**src/rtl/x_multdiv_unit_pkg.sv**
```systemverilog
// Shared constants and types for the execute-stage multiply/divide unit.
package x_multdiv_unit_pkg;

  localparam int WIDTH = 32;
  localparam int ITER  = 32;

  typedef enum logic [1:0] {
    IDLE = 2'b00,
    RUN  = 2'b01,
    DONE = 2'b10
  } state_t;

  typedef enum logic {
    OP_MUL = 1'b0,
    OP_DIV = 1'b1
  } op_t;

endpackage

```
**src/rtl/x_multdiv_unit_if.sv**
```systemverilog
// Bundle between the X stage and the multiply/divide unit.
interface x_multdiv_unit_if;
  import x_multdiv_unit_pkg::*;

  logic             ctrl_MULT;
  logic             ctrl_DIV;
  logic [WIDTH-1:0] data_operandA;
  logic [WIDTH-1:0] data_operandB;
  logic [WIDTH-1:0] data_result;
  logic             data_exception;
  logic             data_resultRDY;
  logic             stall;

  modport master (
    output ctrl_MULT, ctrl_DIV, data_operandA, data_operandB,
    input  data_result, data_exception, data_resultRDY, stall
  );

  modport slave (
    input  ctrl_MULT, ctrl_DIV, data_operandA, data_operandB,
    output data_result, data_exception, data_resultRDY, stall
  );

endinterface

```
**src/rtl/x_multdiv_unit_datapath.sv**
```systemverilog
// Magnitude datapath: shift-add multiply (LSB first) and restoring divide
// (MSB first), one bit per step, plus the signed-32-bit overflow check.
module md_iter_datapath
  import x_multdiv_unit_pkg::*;
(
  input  logic             clock,
  input  logic             reset,
  input  op_t              op,
  input  logic             load,
  input  logic             step,
  input  logic [WIDTH-1:0] a_mag,
  input  logic [WIDTH-1:0] b_mag,
  input  logic             neg,
  output logic [WIDTH-1:0] mag_result,
  output logic             overflow
);

  op_t                op_q;
  logic [2*WIDTH-1:0] prod_q;
  logic [WIDTH:0]     rem_q;
  logic [WIDTH-1:0]   quot_q;
  logic [WIDTH-1:0]   opnd_q;

  logic [WIDTH:0]     add_sum;
  logic [WIDTH+1:0]   rem_shift;
  logic [WIDTH+1:0]   rem_diff;
  logic               rem_fits;

  // Next-step arithmetic: partial-product add and trial subtraction.
  always_comb begin
    add_sum   = {1'b0, prod_q[2*WIDTH-1:WIDTH]} + {1'b0, opnd_q};
    rem_shift = {rem_q, quot_q[WIDTH-1]};
    rem_diff  = rem_shift - {2'b00, opnd_q};
    rem_fits  = (rem_shift >= {2'b00, opnd_q});
  end

  // Magnitude registers; the multiplier shares the low half of the product.
  always_ff @(posedge clock) begin
    if (reset) begin
      op_q   <= OP_MUL;
      prod_q <= '0;
      rem_q  <= '0;
      quot_q <= '0;
      opnd_q <= '0;
    end else if (load) begin
      op_q  <= op;
      rem_q <= '0;
      if (op == OP_MUL) begin
        prod_q <= {{WIDTH{1'b0}}, b_mag};
        quot_q <= '0;
        opnd_q <= a_mag;
      end else begin
        prod_q <= '0;
        quot_q <= a_mag;
        opnd_q <= b_mag;
      end
    end else if (step) begin
      if (op_q == OP_MUL) begin
        if (prod_q[0]) begin
          prod_q <= {add_sum, prod_q[WIDTH-1:1]};
        end else begin
          prod_q <= {1'b0, prod_q[2*WIDTH-1:1]};
        end
      end else if (rem_fits) begin
        rem_q  <= (WIDTH+1)'(rem_diff);
        quot_q <= {quot_q[WIDTH-2:0], 1'b1};
      end else begin
        rem_q  <= (WIDTH+1)'(rem_shift);
        quot_q <= {quot_q[WIDTH-2:0], 1'b0};
      end
    end
  end

  // A negative result may reach 2^31; a non-negative one must stay below it.
  always_comb begin
    mag_result = (op_q == OP_MUL) ? prod_q[WIDTH-1:0] : quot_q;
    overflow   = ((op_q == OP_MUL) && (|prod_q[2*WIDTH-1:WIDTH])) ||
                 (mag_result[WIDTH-1] && (!neg || (|mag_result[WIDTH-2:0])));
  end

endmodule

```
**src/rtl/x_multdiv_unit.sv**
```systemverilog
// Execute-stage iterative multiply/divide unit: FSM, pipeline stall,
// sign handling and exception select around the magnitude datapath.
module x_multdiv_unit
  import x_multdiv_unit_pkg::*;
(
  input logic          clock,
  input logic          reset,
  x_multdiv_unit_if.slave md
);

  state_t           state;
  op_t              op_q;
  logic [5:0]       counter;
  logic             sign_a;
  logic             sign_b;
  logic             b_zero_q;
  logic             rdy_q;
  logic [WIDTH-1:0] result_q;
  logic             exc_q;

  logic             start;
  op_t              start_op;
  logic             load;
  logic             neg;
  logic [WIDTH-1:0] a_mag;
  logic [WIDTH-1:0] b_mag;
  logic [WIDTH-1:0] mag_result;
  logic             overflow;
  logic [WIDTH-1:0] signed_val;
  logic             div_zero;
  logic [WIDTH-1:0] final_result;
  logic             final_exc;

  // Start decode and operand magnitudes; MULT wins when both are pulsed.
  always_comb begin
    start    = md.ctrl_MULT | md.ctrl_DIV;
    start_op = md.ctrl_MULT ? OP_MUL : OP_DIV;
    load     = (state == IDLE) && start;
    a_mag    = md.data_operandA[WIDTH-1] ? -md.data_operandA : md.data_operandA;
    b_mag    = md.data_operandB[WIDTH-1] ? -md.data_operandB : md.data_operandB;
    neg      = sign_a ^ sign_b;
  end

  md_iter_datapath u_datapath (
    .clock      (clock),
    .reset      (reset),
    .op         (start_op),
    .load       (load),
    .step       (state == RUN),
    .a_mag      (a_mag),
    .b_mag      (b_mag),
    .neg        (neg),
    .mag_result (mag_result),
    .overflow   (overflow)
  );

  // Apply the result sign and pick the exception source.
  always_comb begin
    signed_val   = neg ? -mag_result : mag_result;
    div_zero     = (op_q == OP_DIV) && b_zero_q;
    final_result = div_zero ? '0 : signed_val;
    final_exc    = div_zero | overflow;
  end

  // Control FSM: IDLE -> RUN for ITER steps -> one DONE cycle -> IDLE.
  always_ff @(posedge clock) begin
    if (reset) begin
      state    <= IDLE;
      op_q     <= OP_MUL;
      counter  <= '0;
      sign_a   <= 1'b0;
      sign_b   <= 1'b0;
      b_zero_q <= 1'b0;
      rdy_q    <= 1'b0;
      result_q <= '0;
      exc_q    <= 1'b0;
    end else begin
      case (state)
        IDLE: begin
          rdy_q <= 1'b0;
          if (start) begin
            op_q     <= start_op;
            sign_a   <= md.data_operandA[WIDTH-1];
            sign_b   <= md.data_operandB[WIDTH-1];
            b_zero_q <= (md.data_operandB == '0);
            counter  <= '0;
            state    <= RUN;
          end
        end
        RUN: begin
          counter <= counter + 6'd1;
          if (counter == 6'(ITER - 1)) begin
            rdy_q <= 1'b1;
            state <= DONE;
          end
        end
        DONE: begin
          result_q <= final_result;
          exc_q    <= final_exc;
          rdy_q    <= 1'b0;
          state    <= IDLE;
        end
        default: begin
          rdy_q <= 1'b0;
          state <= IDLE;
        end
      endcase
    end
  end

  assign md.stall          = (state == RUN) || load;
  assign md.data_resultRDY = rdy_q;
  assign md.data_result    = (state == DONE) ? final_result : result_q;
  assign md.data_exception = (state == DONE) ? final_exc : exc_q;

endmodule

```
**src/flat_wrapper.sv**
```systemverilog
// flat-port wrapper written by rule: the top's interface ports become plain ports
module x_multdiv_unit_flat import x_multdiv_unit_pkg::*;
  (clock, reset, md_ctrl_MULT, md_ctrl_DIV, md_data_operandA, md_data_operandB, md_data_result, md_data_exception, md_data_resultRDY, md_stall);
  x_multdiv_unit_if md_i ();
  input logic clock;
  input logic reset;
  input wire logic [$bits(md_i.ctrl_MULT)-1:0] md_ctrl_MULT;
  input wire logic [$bits(md_i.ctrl_DIV)-1:0] md_ctrl_DIV;
  input wire logic [$bits(md_i.data_operandA)-1:0] md_data_operandA;
  input wire logic [$bits(md_i.data_operandB)-1:0] md_data_operandB;
  output wire logic [$bits(md_i.data_result)-1:0] md_data_result;
  output wire logic [$bits(md_i.data_exception)-1:0] md_data_exception;
  output wire logic [$bits(md_i.data_resultRDY)-1:0] md_data_resultRDY;
  output wire logic [$bits(md_i.stall)-1:0] md_stall;
  assign md_i.ctrl_MULT = md_ctrl_MULT;
  assign md_i.ctrl_DIV = md_ctrl_DIV;
  assign md_i.data_operandA = md_data_operandA;
  assign md_i.data_operandB = md_data_operandB;
  assign md_data_result = md_i.data_result;
  assign md_data_exception = md_i.data_exception;
  assign md_data_resultRDY = md_i.data_resultRDY;
  assign md_stall = md_i.stall;
  x_multdiv_unit u_core (.clock(clock), .reset(reset), .md(md_i));
endmodule
```
**config.mk**
```make
export PLATFORM = ihp-sg13g2
export DESIGN_NAME = x_multdiv_unit_flat
export DESIGN_NICKNAME = d
export VERILOG_FILES = /design/src/rtl/x_multdiv_unit_pkg.sv /design/src/rtl/x_multdiv_unit_if.sv /design/src/rtl/x_multdiv_unit_datapath.sv /design/src/rtl/x_multdiv_unit.sv /design/src/flat_wrapper.sv
export SDC_FILE = /design/constraint.sdc
export NUM_CORES = 1
export LEC_CHECK = 0
export BUFFER_PORTS_ARGS = -buffer_cell sg13g2_buf_2
export CORE_MARGIN = 25
export CORE_UTILIZATION = 50
export CTS_CLUSTER_SIZE = 8
export DETAILED_ROUTE_END_ITERATION = 8
export PLACE_DENSITY_LB_ADDON = 0.2
export SKIP_CTS_REPAIR_TIMING = 1
export SLEW_MARGIN = 10
export SYNTH_ARGS = -nofsm -noshare
export SYNTH_HDL_FRONTEND = slang
export SYNTH_HIERARCHICAL = 1
export SYNTH_SLANG_ARGS = --single-unit
```
**constraint.sdc**
```tcl
create_clock -name clock -period 5.8 [get_ports clock]
set_clock_uncertainty 0.15 [all_clocks]
set_input_delay 0.29 -clock clock [delete_from_list [all_inputs] [get_ports clock]]
set_output_delay 0.29 -clock clock [all_outputs]
set_load 0.02 [all_outputs]
```
After elaboration in Yosys (flattened, before gate mapping):

Cells that the tools add are included.

* register bits after elaboration: 208
* input bits: 68
* output and inout bits: 35
* word-level logic and storage cells: 80

* add/sub/neg operators: 6
* $lt $le $gt $ge: 1
* equal/unequal tests: 6
* mux-type cells: 25
* bitwise operators: 5
* reductions and logical operators: 23

Operators with widths (count)
* 2-to-1 mux 32 bit: 12
* 2-to-1 mux 64 bit: 4
* negation 32 bit: 3
* >= comparator 34 x 32 -> 1 bit: 1
* adder 32 x 32 -> 33 bit: 1
* 2-to-1 mux 33 bit: 1
* subtractor 33 x 32 -> 33 bit: 1
* zero test 32 bit: 1
* OR reduction 32 bit: 1
* OR reduction 31 bit: 1
* case mux 6 bit (2 select lines): 1
* AND reduction 2 bit: 6
* adder 6 x 1 -> 6 bit, second input constant: 1
* equality test 6 x 5 -> 1 bit, second input constant: 1
* 2-to-1 mux 6 bit: 1
* inequality test 2 x 1 -> 1 bit, second input constant: 3
* nonzero test 2 bit: 3
* logical AND 1 bit: 4
* 2-to-1 mux 2 bit: 2
* case mux 2 bit (2 select lines): 1
* OR reduction 2 bit: 2
* logical OR 1 bit: 3
* 2-to-1 mux 1 bit: 3
* equality test 2 x 1 -> 1 bit, second input constant: 1
* other kinds (6): 8

Depth between registers and ports, before layout:

Gate-level depths: netlist of run 1.

* word-level depth: 7
* depth in mapped cells: 18
* depth with buffers taken out: 14

By module:

Netlist of run 1, hierarchy kept.

By module, submodules not included
* md_iter_datapath: instances 1, cells each 1547, area each 21569.5 um^2, sequential area each 7936.2 um^2
* x_multdiv_unit: instances 1, cells each 601, area each 7779.4 um^2, sequential area each 2253.5 um^2

Worst setup path after synthesis of run 1:

Ideal clock, no wire load.

* kind: reg-to-reg
* start: reg u_core.u_datapath.opnd_q[0]
* end: reg u_core.u_datapath.prod_q[62]
* setup time: 0.127 ns
* arrival time: 2.069 ns
* data required time: 5.523 ns
* slack: 3.454 ns
* cell stages (with the launch flop): 16
* buffers on the path: 1
* clock period less this slack: 2.346 ns
* cells stage by stage: dfrbpq_1 -> nand2_2 -> o21ai_1 -> a21oi_1 -> or4_1 -> a221oi_1 -> or4_1 -> buf_4 -> nand2_2 -> a221oi_1 -> nor4_1 -> or3_1 -> xnor2_1 -> nand2_2 -> xnor2_1 -> o21ai_1

* word-level cells in the longest chain between the ends: 5

RTL lines
* from (decl): line x_multdiv_unit_datapath.sv:22 `logic [WIDTH-1:0] opnd_q;`
* from (signal assigned): line x_multdiv_unit_datapath.sv:51 `opnd_q <= a_mag;`
* from (signal assigned): line x_multdiv_unit_datapath.sv:55 `opnd_q <= b_mag;`
* adder 32 x 32 -> 33 bit: line x_multdiv_unit_datapath.sv:31 `add_sum = {1'b0, prod_q[2*WIDTH-1:WIDTH]} + {1'b0, opnd_q};`
* 2-to-1 mux 64 bit: line x_multdiv_unit_datapath.sv:59 `if (prod_q[0]) begin`
* 2-to-1 mux 64 bit: line x_multdiv_unit_datapath.sv:58 `if (op_q == OP_MUL) begin`
* 2-to-1 mux 64 bit: line x_multdiv_unit_datapath.sv:57 `end else if (step) begin`
* 2-to-1 mux 64 bit: line x_multdiv_unit_datapath.sv:45 `end else if (load) begin`
* to (signal assigned): line x_multdiv_unit_datapath.sv:49 `prod_q <= {{WIDTH{1'b0}}, b_mag};`
* to (signal assigned): line x_multdiv_unit_datapath.sv:60 `prod_q <= {add_sum, prod_q[WIDTH-1:1]};`
* to (signal assigned): line x_multdiv_unit_datapath.sv:62 `prod_q <= {1'b0, prod_q[2*WIDTH-1:1]};`
* to (decl): line x_multdiv_unit_datapath.sv:19 `logic [2*WIDTH-1:0] prod_q;`

Every way passes these cells. The select of a mux whose other input is x is not followed.
A chain may end at the register's enable or synchronous reset.

Worst setup path after layout of run 1:

* start: reg u_core.u_datapath.op_q
* end: out md_data_result[31]

* word-level cells in the longest chain between the ends: 5

RTL lines
* from (decl): line x_multdiv_unit_datapath.sv:18 `op_t op_q;`
* from (signal assigned): line x_multdiv_unit_datapath.sv:46 `op_q <= op;`
* 2-to-1 mux 32 bit: line x_multdiv_unit_datapath.sv:76 `mag_result = (op_q == OP_MUL) ? prod_q[WIDTH-1:0] : quot_q;`
* via u_core.mag_result[22]: line x_multdiv_unit.sv:27 `logic [WIDTH-1:0] mag_result;`
* negation 32 bit: line x_multdiv_unit.sv:59 `signed_val = neg ? -mag_result : mag_result;`
* 2-to-1 mux 32 bit: line x_multdiv_unit.sv:59
* 2-to-1 mux 32 bit: line x_multdiv_unit.sv:61 `final_result = div_zero ? '0 : signed_val;`
* 2-to-1 mux 32 bit: line x_multdiv_unit.sv:113 `assign md.data_result = (state == DONE) ? final_result : result_q;`
* to (decl): line flat_wrapper.sv:11 `output wire logic [$bits(md_i.data_result)-1:0] md_data_result;`

The timed path passes the listed nets, and every way through them passes these cells.

==> results.yml, run 1 <==
outcome:
  status: "completed"
cts:
  cts_tree: "done"
  cts_root_buf: "buf_8"
  clock_path_buffers: 3
  cts.sinks: 208
  htree_levels: 2
  clk_pin_slew_ns: 0.03
  clk_latency_ns: 0.31
  cts_buffers: 31
sta:
  finalWorstSetupSlack_ns: 2.56
  timing.setup.tns_ns: 0
  maxSlewViolCount: 0
  slew_headroom: 0.744
  fin_crit_ns: 3.24
  fmax_mhz: 309
  hold_viol_final: 0
  setup_viol: 0
  rsz0062_at_grt: "false"
  worstMarginPinSlew_ns: 0.642
  fin_crit_sh: 0.558
  drv_fanout: 0
synth:
  synth_flop_cell: "dfrbpq_1"
  yosysSeqAreaShare: 0.347
  yosys_warnings: 5
  netlist_area_sq_mm: 0.0294
  synth_cell_types: 36
  avgSynthCellArea_sq_um: 13.7
  ys_ff_latch: 208
  synth_cells: 2148
final_layout:
  n_antenna_cell: 0
  fin_nets: 2510
  layout_common_cells: "nor2_1, nand2_1, dfrbpq_1, tiehi, buf_1"
  area_growth_pct: 11.3
  drive_gt1_frac: 0.0631
  layout_commonest_cell: "nor2_1"
  final_area_sq_mm: 0.0327
global_route:
  grt_pass1_wl_microns: 101000
  grt_pass1_vias: 15195
  antenna_found_initial: 0
  grt_max_degree: 9
  gr-usage-all-layers: 0.0977
  overflow: 0
worst_hold_path:
  hp-class: "in -> reg"
  hold_depth: 4
floorplanning:
  row_count: 63
  core_area_sq_mm: 0.0575
  dieArea_sq_mm: 0.0854
  die_w_microns: 292
  tapCellCount: 0
  io_pins: 103
  start_util: 0.511
  die_y_microns: 292
run:
  cap_viol_max_count: 0
setup_path:
  ff2ff_path_depth: 17
  cp-start-kind: "flip-flop"
  arrival_ns: 2.80
  critPathKind: "reg -> out"
  cp_max_fo: 8
  critPathRequiredTime_ns: 5.36
  end_kind: "output pin"
detailed_routing:
  wl_metal3_microns: 28000
  via_per_inst: 6.33
  wl_microns: 64700
  metal2Wirelength_microns: 33400
  postRouteAntennaNets: 0
  routedWlPerCell_microns: 26.5
  vias: 15462
  drc: 0
  drtPass1Iterations: 5
  metal4_length_microns: 3020
  first_iter_violations: 870
placement:
  post_dp_cell_area_sq_mm: 0.0313
  dp_slack_ns: 2.67
  dp_hpwl_microns: 52800
  port_buffers: 102
  gp_congestion: 0.515
pwr:
  ir_drop_mv: 4.93
  leakage_uw: 1.69
  power.total_uw: 3830
  power_density_mw_per_mm2: 117
## power by group
| group | total, uW | switching (uW) | internal, uW |
|---|---|---|---|
| Combinational | 578 | 355 | 223 |
| Clock | 1190 | 432 | 760 |
| Sequential | 2060 | 45.4 | 2010 |
## routing by layer
metal / global-route usage / up-vias / part of all wire
Metal2: 0.244 / 7058 / 0.52
Metal3: 0.153 / 484 / 0.43
Metal4: 0.00287 / 6 / 0.047
Metal1: - / 7914 / -
Metal5: 0.000605 / - / 0.0026
## registers in the layout, summed over array words and instances (netlist names), 2 cells and up
signal,flops
u_core/u_datapath/prod_q,64
u_core/u_datapath/opnd_q,32
u_core/u_datapath/quot_q,32
u_core/state,2
u_core/result_q,32
u_core/u_datapath/rem_q,33
u_core/counter,6
## critical path: stages, from the launching register on
cell	delay, ns
dfrbpq_1	0.23
buf_1	0.20
buf_1	0.24
buf_1	0.22
buf_1	0.23
mux2_1	0.28
inv_1	0.07
nand4_1	0.31
nor3_2	0.31
mux2_2	0.25
nand2_1	0.04
buf_2	0.10
## cells in the mapped netlist, types with 70 or more instances
library cell	count	share of area
a21oi_1	142	0.044
a22oi_1	119	0.044
buf_1	173	0.043
dfrbpq_1	208	0.35
inv_1	70	0.013
mux2_1	99	0.061
nand2_1	209	0.052
nor2_1	272	0.067
nor3_1	106	0.033
o21ai_1	141	0.044
xnor2_1	149	0.074
## metrics by stage
step	hold WS, ns	std cells	util
after global routing	0.0577	2442	0.568
after global placement	0.123	2409	0.544
final	0.0591	2442	0.568
after CTS	0.0351	2442	0.568
after detailed placement	0.133	2409	0.544
after floorplan	0.113	2354	-
## cells by family after synthesis
logic type | after synthesis | synth area share
AOI/OAI and AO/OA | 441 | 0.150
other | 2 | 0.000495
and+or+nand+nor | 928 | 0.274
buffers and inverters | 271 | 0.0681
muxes | 102 | 0.0632
DFF | 208 | 0.347
xor gates and xnor gates | 196 | 0.0969
## layout make-up
cell class / count / area, sq um
clock buffer: 33 / 1390
fill: 3264 / 24800
inverter: 70 / 381
multi-input combinational: 1667 / 17100
sequential: 208 / 10200
tie: 208 / 1510
timing repair buffer: 256 / 2040
## final timing paths
check                              startpoint                    endpoint  slack (ns)
setup / recovery       u_core/u_datapath/op_q          md_data_result[31]        2.56
hold / removal                   md_ctrl_MULT                 u_core/op_q        0.06
setup reg to reg  u_core/u_datapath/opnd_q[0]  u_core/u_datapath/rem_q[2]        2.66
hold reg to reg      u_core/md.data_resultRDY    u_core/md.data_resultRDY        0.14
Power figures use the tool's default switching activity.
==> inputs of run 2 (changes only) <==
==> constraint.sdc (replaced) <==
create_clock -name clock -period 3 [get_ports clock]
set_clock_uncertainty 0.15 [all_clocks]
set_input_delay 0.15 -clock clock [delete_from_list [all_inputs] [get_ports clock]]
set_output_delay 0.15 -clock clock [all_outputs]
set_load 0.02 [all_outputs]
==> results.yml, run 2 (synthesized netlist as in run 1, its figures left out) <==
cts:
  clk_pin_slew_ns: 0.03
  htree_levels: 2
  cts_buffers: 31
  cts_root_buf: "buf_8"
  cts_tree: "done"
  clock_path_buffers: 3
  clk_latency_ns: 0.31
  cts.sinks: 208
pwr:
  p_sw_uw: 1620
  swShare: 0.219
  power.total_uw: 7430
  ir_drop_mv: 4.88
  leakage_uw: 1.68
  comb_power_share: 0.154
  power_frac_seq: 0.535
  clkPwrFrac: 0.310
  intPower_uw: 5810
  power_density_mw_per_mm2: 225
final_layout:
  top_register: "u_core/u_datapath/prod_q"
  layout_commonest_cell: "nor2_1"
  reg.largest.list: "u_core/u_datapath/prod_q (64), u_core/u_datapath/rem_q (33)"
  layout_common_cells: "nor2_1, nand2_1, dfrbpq_1, tiehi, buf_1"
  n_antenna_cell: 0
  fin_util: 0.574
  drive_gt1_frac: 0.0663
  area_growth_pct: 12.4
  largest_register_ffs: 64
  fin_nets: 2542
sta:
  drv_fanout: 0
  slew_headroom: 0.780
  timing.setup.tns_ns: 0
  timing.hold.ws_ns: 0.0214
  maxSlewViolCount: 0
  rsz0062_at_grt: "false"
  fmax_mhz: 355
  fin_crit_sh: 0.939
  fin_crit_ns: 2.82
  worstMarginPinSlew_ns: 0.552
  hold_viol_final: 0
  setup_viol: 0
placement:
  gp_congestion: 0.515
  dp_hpwl_microns: 54500
  port_buffers: 102
floorplanning:
  tapCellCount: 0
  core_area_sq_mm: 0.0575
  start_util: 0.511
  die_w_microns: 292
  dieArea_sq_mm: 0.0854
  io_pins: 103
  row_count: 63
  die_y_microns: 292
run:
  cap_viol_max_count: 0
setup_path:
  max_stage_delay_ns: 0.31
  r2r-end: "u_core/u_datapath/prod_q[62]"
  critPathRequiredTime_ns: 3.02
  arrival_ns: 2.84
  path_cells: "nand2_2, o21ai_1, a21oi_1, or4_1, a221oi_1, or4_1, nand2_2, a221oi_1, nor4_1, or3_1, xnor2_1, nand2_2, xnor2_1, o21ai_1"
  timing.rr.start: "u_core/u_datapath/prod_q[32]"
  critPathSlowestCell: "a221oi_1"
  cp_max_fo: 4
  cp-start-kind: "flip-flop"
  end_kind: "flip-flop"
  ff2ff_path_depth: 14
  critPathKind: "reg -> reg"
  crit_path_frequent_cell: "nand2_2"
  r2r_slack_ns: 0.18
global_route:
  gr-usage-all-layers: 0.100
  antenna_found_initial: 0
  grt_max_degree: 9
  grt_pass1_wl_microns: 102000
  overflow: 0
  grt_pass1_vias: 15170
detailed_routing:
  first_iter_violations: 1036
  postRouteAntennaNets: 0
  routedWlPerCell_microns: 26.9
  wl_microns: 66600
  drtPass1Iterations: 5
  vias: 15721
  drc: 0
  via_per_inst: 6.35
worst_hold_path:
  whs_endpoint: "u_core/u_datapath/quot_q[28]"
  hold_depth: 4
  min_from: "md_data_operandA[28]"
  hp-class: "in -> reg"
outcome:
  status: "completed"
-- run 2: cell types whose count changed in the layout (fill, tap and decap cells not counted) --
cell | previous run | this run
buf_1 | 154 | 170
dlygate4sd3_1 | 0 | 6
buf_8 | 5 | 6
buf_4 | 0 | 2
buf_2 | 102 | 109
-- run 2: stage by stage --
| stage | cells | instance area [sq um] | setup WS (ns) |
|---|---|---|---|
| after floorplan | 2354 | 30800 | 0.654 |
| after global placement | 2433 | 31500 | 0.266 |
| after detailed placement | 2433 | 31500 | 0.120 |
| after CTS | 2466 | 32900 | 0.104 |
| after global routing | 2474 | 33000 | 0.0122 |
| final | 2474 | 33000 | 0.184 |
-- run 2: worst max-delay path, delay by kind of cell, from the launching register on --
kind	cells	cell delay, ns
AOI/OAI and AO/OA	5	1.05
and+or+nand+nor	7	1.03
xor gates and xnor gates	2	0.20
DFF	1	0.25
-- run 2: final cells by class --
type	instances	area, sq um
fill	3216	24500
multi-input combinational	1667	17100
sequential	208	10200
timing repair buffer	288	2370
tie	208	1510
clock buffer	33	1390
inverter	70	381
-- run 2: how the worst max path moves through the flow --
stage                     slack, ns  cells past startpoint                      endpoint                         start
after floorplan                0.65                     15  u_core/u_datapath/prod_q[62]   u_core/u_datapath/opnd_q[0]
after global placement         0.27                     16   u_core/u_datapath/rem_q[21]   u_core/u_datapath/opnd_q[0]
after detailed placement       0.12                     16   u_core/u_datapath/rem_q[30]   u_core/u_datapath/opnd_q[0]
after CTS                      0.10                     16   u_core/u_datapath/rem_q[30]   u_core/u_datapath/opnd_q[0]
after global routing           0.01                     14  u_core/u_datapath/prod_q[62]  u_core/u_datapath/prod_q[32]
final                          0.18                     14  u_core/u_datapath/prod_q[62]  u_core/u_datapath/prod_q[32]
-- run 2: routing by layer --
metal	global-route usage	up-vias	wire, microns
Metal1	-	7976	-
Metal2	0.249	7212	34000
Metal3	0.157	527	28900
Metal4	0.00363	6	3620
Metal5	0	-	56
-- run 2: power groups by stage --
stage	logic [uW]	registers [uW]	clock network [uW]
2_1_floorplan	884	3950	0
6_report	1150	3980	2310
3_5_place_dp	1120	4010	0
3_3_place_gp	1100	4010	0
4_1_cts	1120	3980	2320
5_1_grt	1260	3990	2420
==> inputs of run 3 (changes only) <==
--- a/config.mk
+++ b/config.mk
@@ -15,5 +15,4 @@
 export SLEW_MARGIN = 10
 export SYNTH_ARGS = -nofsm -noshare
 export SYNTH_HDL_FRONTEND = slang
-export SYNTH_HIERARCHICAL = 1
 export SYNTH_SLANG_ARGS = --single-unit
==> results.yml, run 3 <==
floorplanning:
  row_count: 64
  tapCellCount: 0
  die_y_microns: 297
  dieArea_sq_mm: 0.0879
  die_w_microns: 297
  core_area_sq_mm: 0.0595
  io_pins: 103
  start_util: 0.511
outcome:
  status: "completed"
synth:
  yosys-top-cells-count: "nand2_1, o21ai_1, buf_1"
  synth_area_leader_cell: "dfrbpq_1"
  synth_cells: 2287
  synth_flop_cell: "dfrbpq_1"
  yosys_warnings: 1
  netlist.area_leader.share: 0.334
  synth_area_leaders: "dfrbpq_1, xnor2_1, o21ai_1"
  yosysSeqAreaShare: 0.334
  synth_cell_types: 36
  avgSynthCellArea_sq_um: 13.3
  ys_ff_latch: 207
  netlist_area_sq_mm: 0.0304
  yosysMostFrequentCell: "nand2_1"
cts:
  htree_levels: 2
  clk_pin_slew_ns: 0.03
  cts_tree: "done"
  cts_buffers: 31
  cts.sinks: 207
  clock_path_buffers: 3
  cts_root_buf: "buf_8"
  clk_latency_ns: 0.31
final_layout:
  final_cells: 2563
  drive_gt1_frac: 0.0632
  fin_nets: 2630
  layout_common_cells: "nand2_1, o21ai_1, nor2_1, tiehi, dfrbpq_1"
  reg.largest.list: "u_core.u_datapath.prod_q (64), u_core.u_datapath.rem_q (33)"
  area_growth_pct: 10.4
  layout_commonest_cell: "nand2_1"
  largest_register_ffs: 64
  fill_cells: 3433
  top_register: "u_core.u_datapath.prod_q"
  n_antenna_cell: 0
setup_path:
  arrival_ns: 2.60
  critPathTopFamily: "simple AND/OR/NAND/NOR gates"
  crit_buf_inv: 1
  critPathKind: "reg -> out"
  cp_max_fo: 8
  critPathRequiredTime_ns: 2.70
  critPathSlowestCell: "dfrbpq_2"
  path_cells: "mux2_2, or4_1, nor4_2, nand3_1, or3_1, or3_1, or4_1, or3_1, a221oi_1, nor2_1, buf_2"
  cp-start-kind: "flip-flop"
  max_stage_delay_ns: 0.24
  r2r_slack_ns: 0.37
  crit_path_frequent_cell: "or3_1"
  end_kind: "output pin"
sta:
  hold_viol_final: 0
  fin_crit_ns: 2.90
  fin_crit_sh: 0.967
  fmax_mhz: 345
  worstMarginPinSlew_ns: 0.552
  finalWorstSetupSlack_ns: 0.0981
  slew_headroom: 0.780
  timing.setup.tns_ns: 0
  maxSlewViolCount: 0
  setup_viol: 0
  drv_fanout: 0
pwr:
  power.total_uw: 7540
  leakage_uw: 1.75
  ir_drop_mv: 7.42
  power_density_mw_per_mm2: 225
detailed_routing:
  via_per_inst: 6.27
  routedWlPerCell_microns: 26.8
  first_iter_violations: 1206
  postRouteAntennaNets: 0
  wl_microns: 68600
  drtPass1Iterations: 5
  drc: 0
  vias: 16074
placement:
  dp_slack_ns: 0.255
  dp_cells: 2514
  dp_hpwl_microns: 55700
  port_buffers: 102
  gp_congestion: 0.520
global_route:
  overflow: 0
  grt_max_degree: 9
  grt_pass1_wl_microns: 106000
  antenna_found_initial: 0
  gr-usage-all-layers: 0.0992
  grt_pass1_vias: 15576
run:
  cap_viol_max_count: 0
worst_hold_path:
  hp-class: "in -> reg"
run 3: final cells by class:
class | instances | area (sq um) | share of cell area
multi-input cells | 1700 | 17400 | 0.518
tie cells | 207 | 1500 | 0.0448
clock inverters | 1 | 5.44 | 0.000162
inverters | 95 | 517 | 0.0154
clock buffers | 33 | 1390 | 0.0414
flip-flops and latches | 207 | 10100 | 0.302
repair buffers | 320 | 2610 | 0.0778
run 3: worst paths after layout:
path / start / end / cells after the start
worst max-delay path: u_core.u_datapath.op_q / md_data_exception / 11
worst min-delay path: md_data_operandA[7] / u_core.u_datapath.quot_q[7] / 4
worst max register to register: u_core.u_datapath.prod_q[39] / u_core.u_datapath.prod_q[61] / 12
worst min register to register: u_core.counter[3] / u_core.counter[3] / 1
run 3: power by group:
| group | switching, uW | internal [uW] | total, uW |
|---|---|---|---|
| clock | 836 | 1470 | 2310 |
| sequential | 105 | 3900 | 4000 |
| combinational | 748 | 476 | 1230 |
run 3: worst min-delay path, cell delays in order:
cell and delay (ns):
buf_2 0.06, xor2_1 0.09, nand2_1 0.05, a221oi_1 0.08
run 3: kinds of logic after synthesis:
kind of cell	count (synthesis)	synth area share
buf+inv	379	0.0940
compound gates	553	0.184
flops	207	0.334
simple gates	872	0.249
xor+xnor	213	0.102
other cells	1	0.000239
mux	62	0.0370
run 3: routing by layer:
layer	wire (microns)	track usage	share of wire	vias to the layer above
Metal1	-	-	-	8227
Metal2	34900	0.245	0.51	7299
Metal3	30400	0.158	0.44	537
Metal4	3260	0.00279	0.047	11
Metal5	71	0	0.0010	-
run 3: through the flow:
step                      area [sq um]  utilization  hold slack, ns
after global placement           32000        0.538           0.138
after CTS                        33400        0.561          -0.120
after global routing             33600        0.564         0.00674
after floorplan                  31900            -           0.125
final                            33600        0.564          0.0215
after detailed placement         32000        0.538           0.146
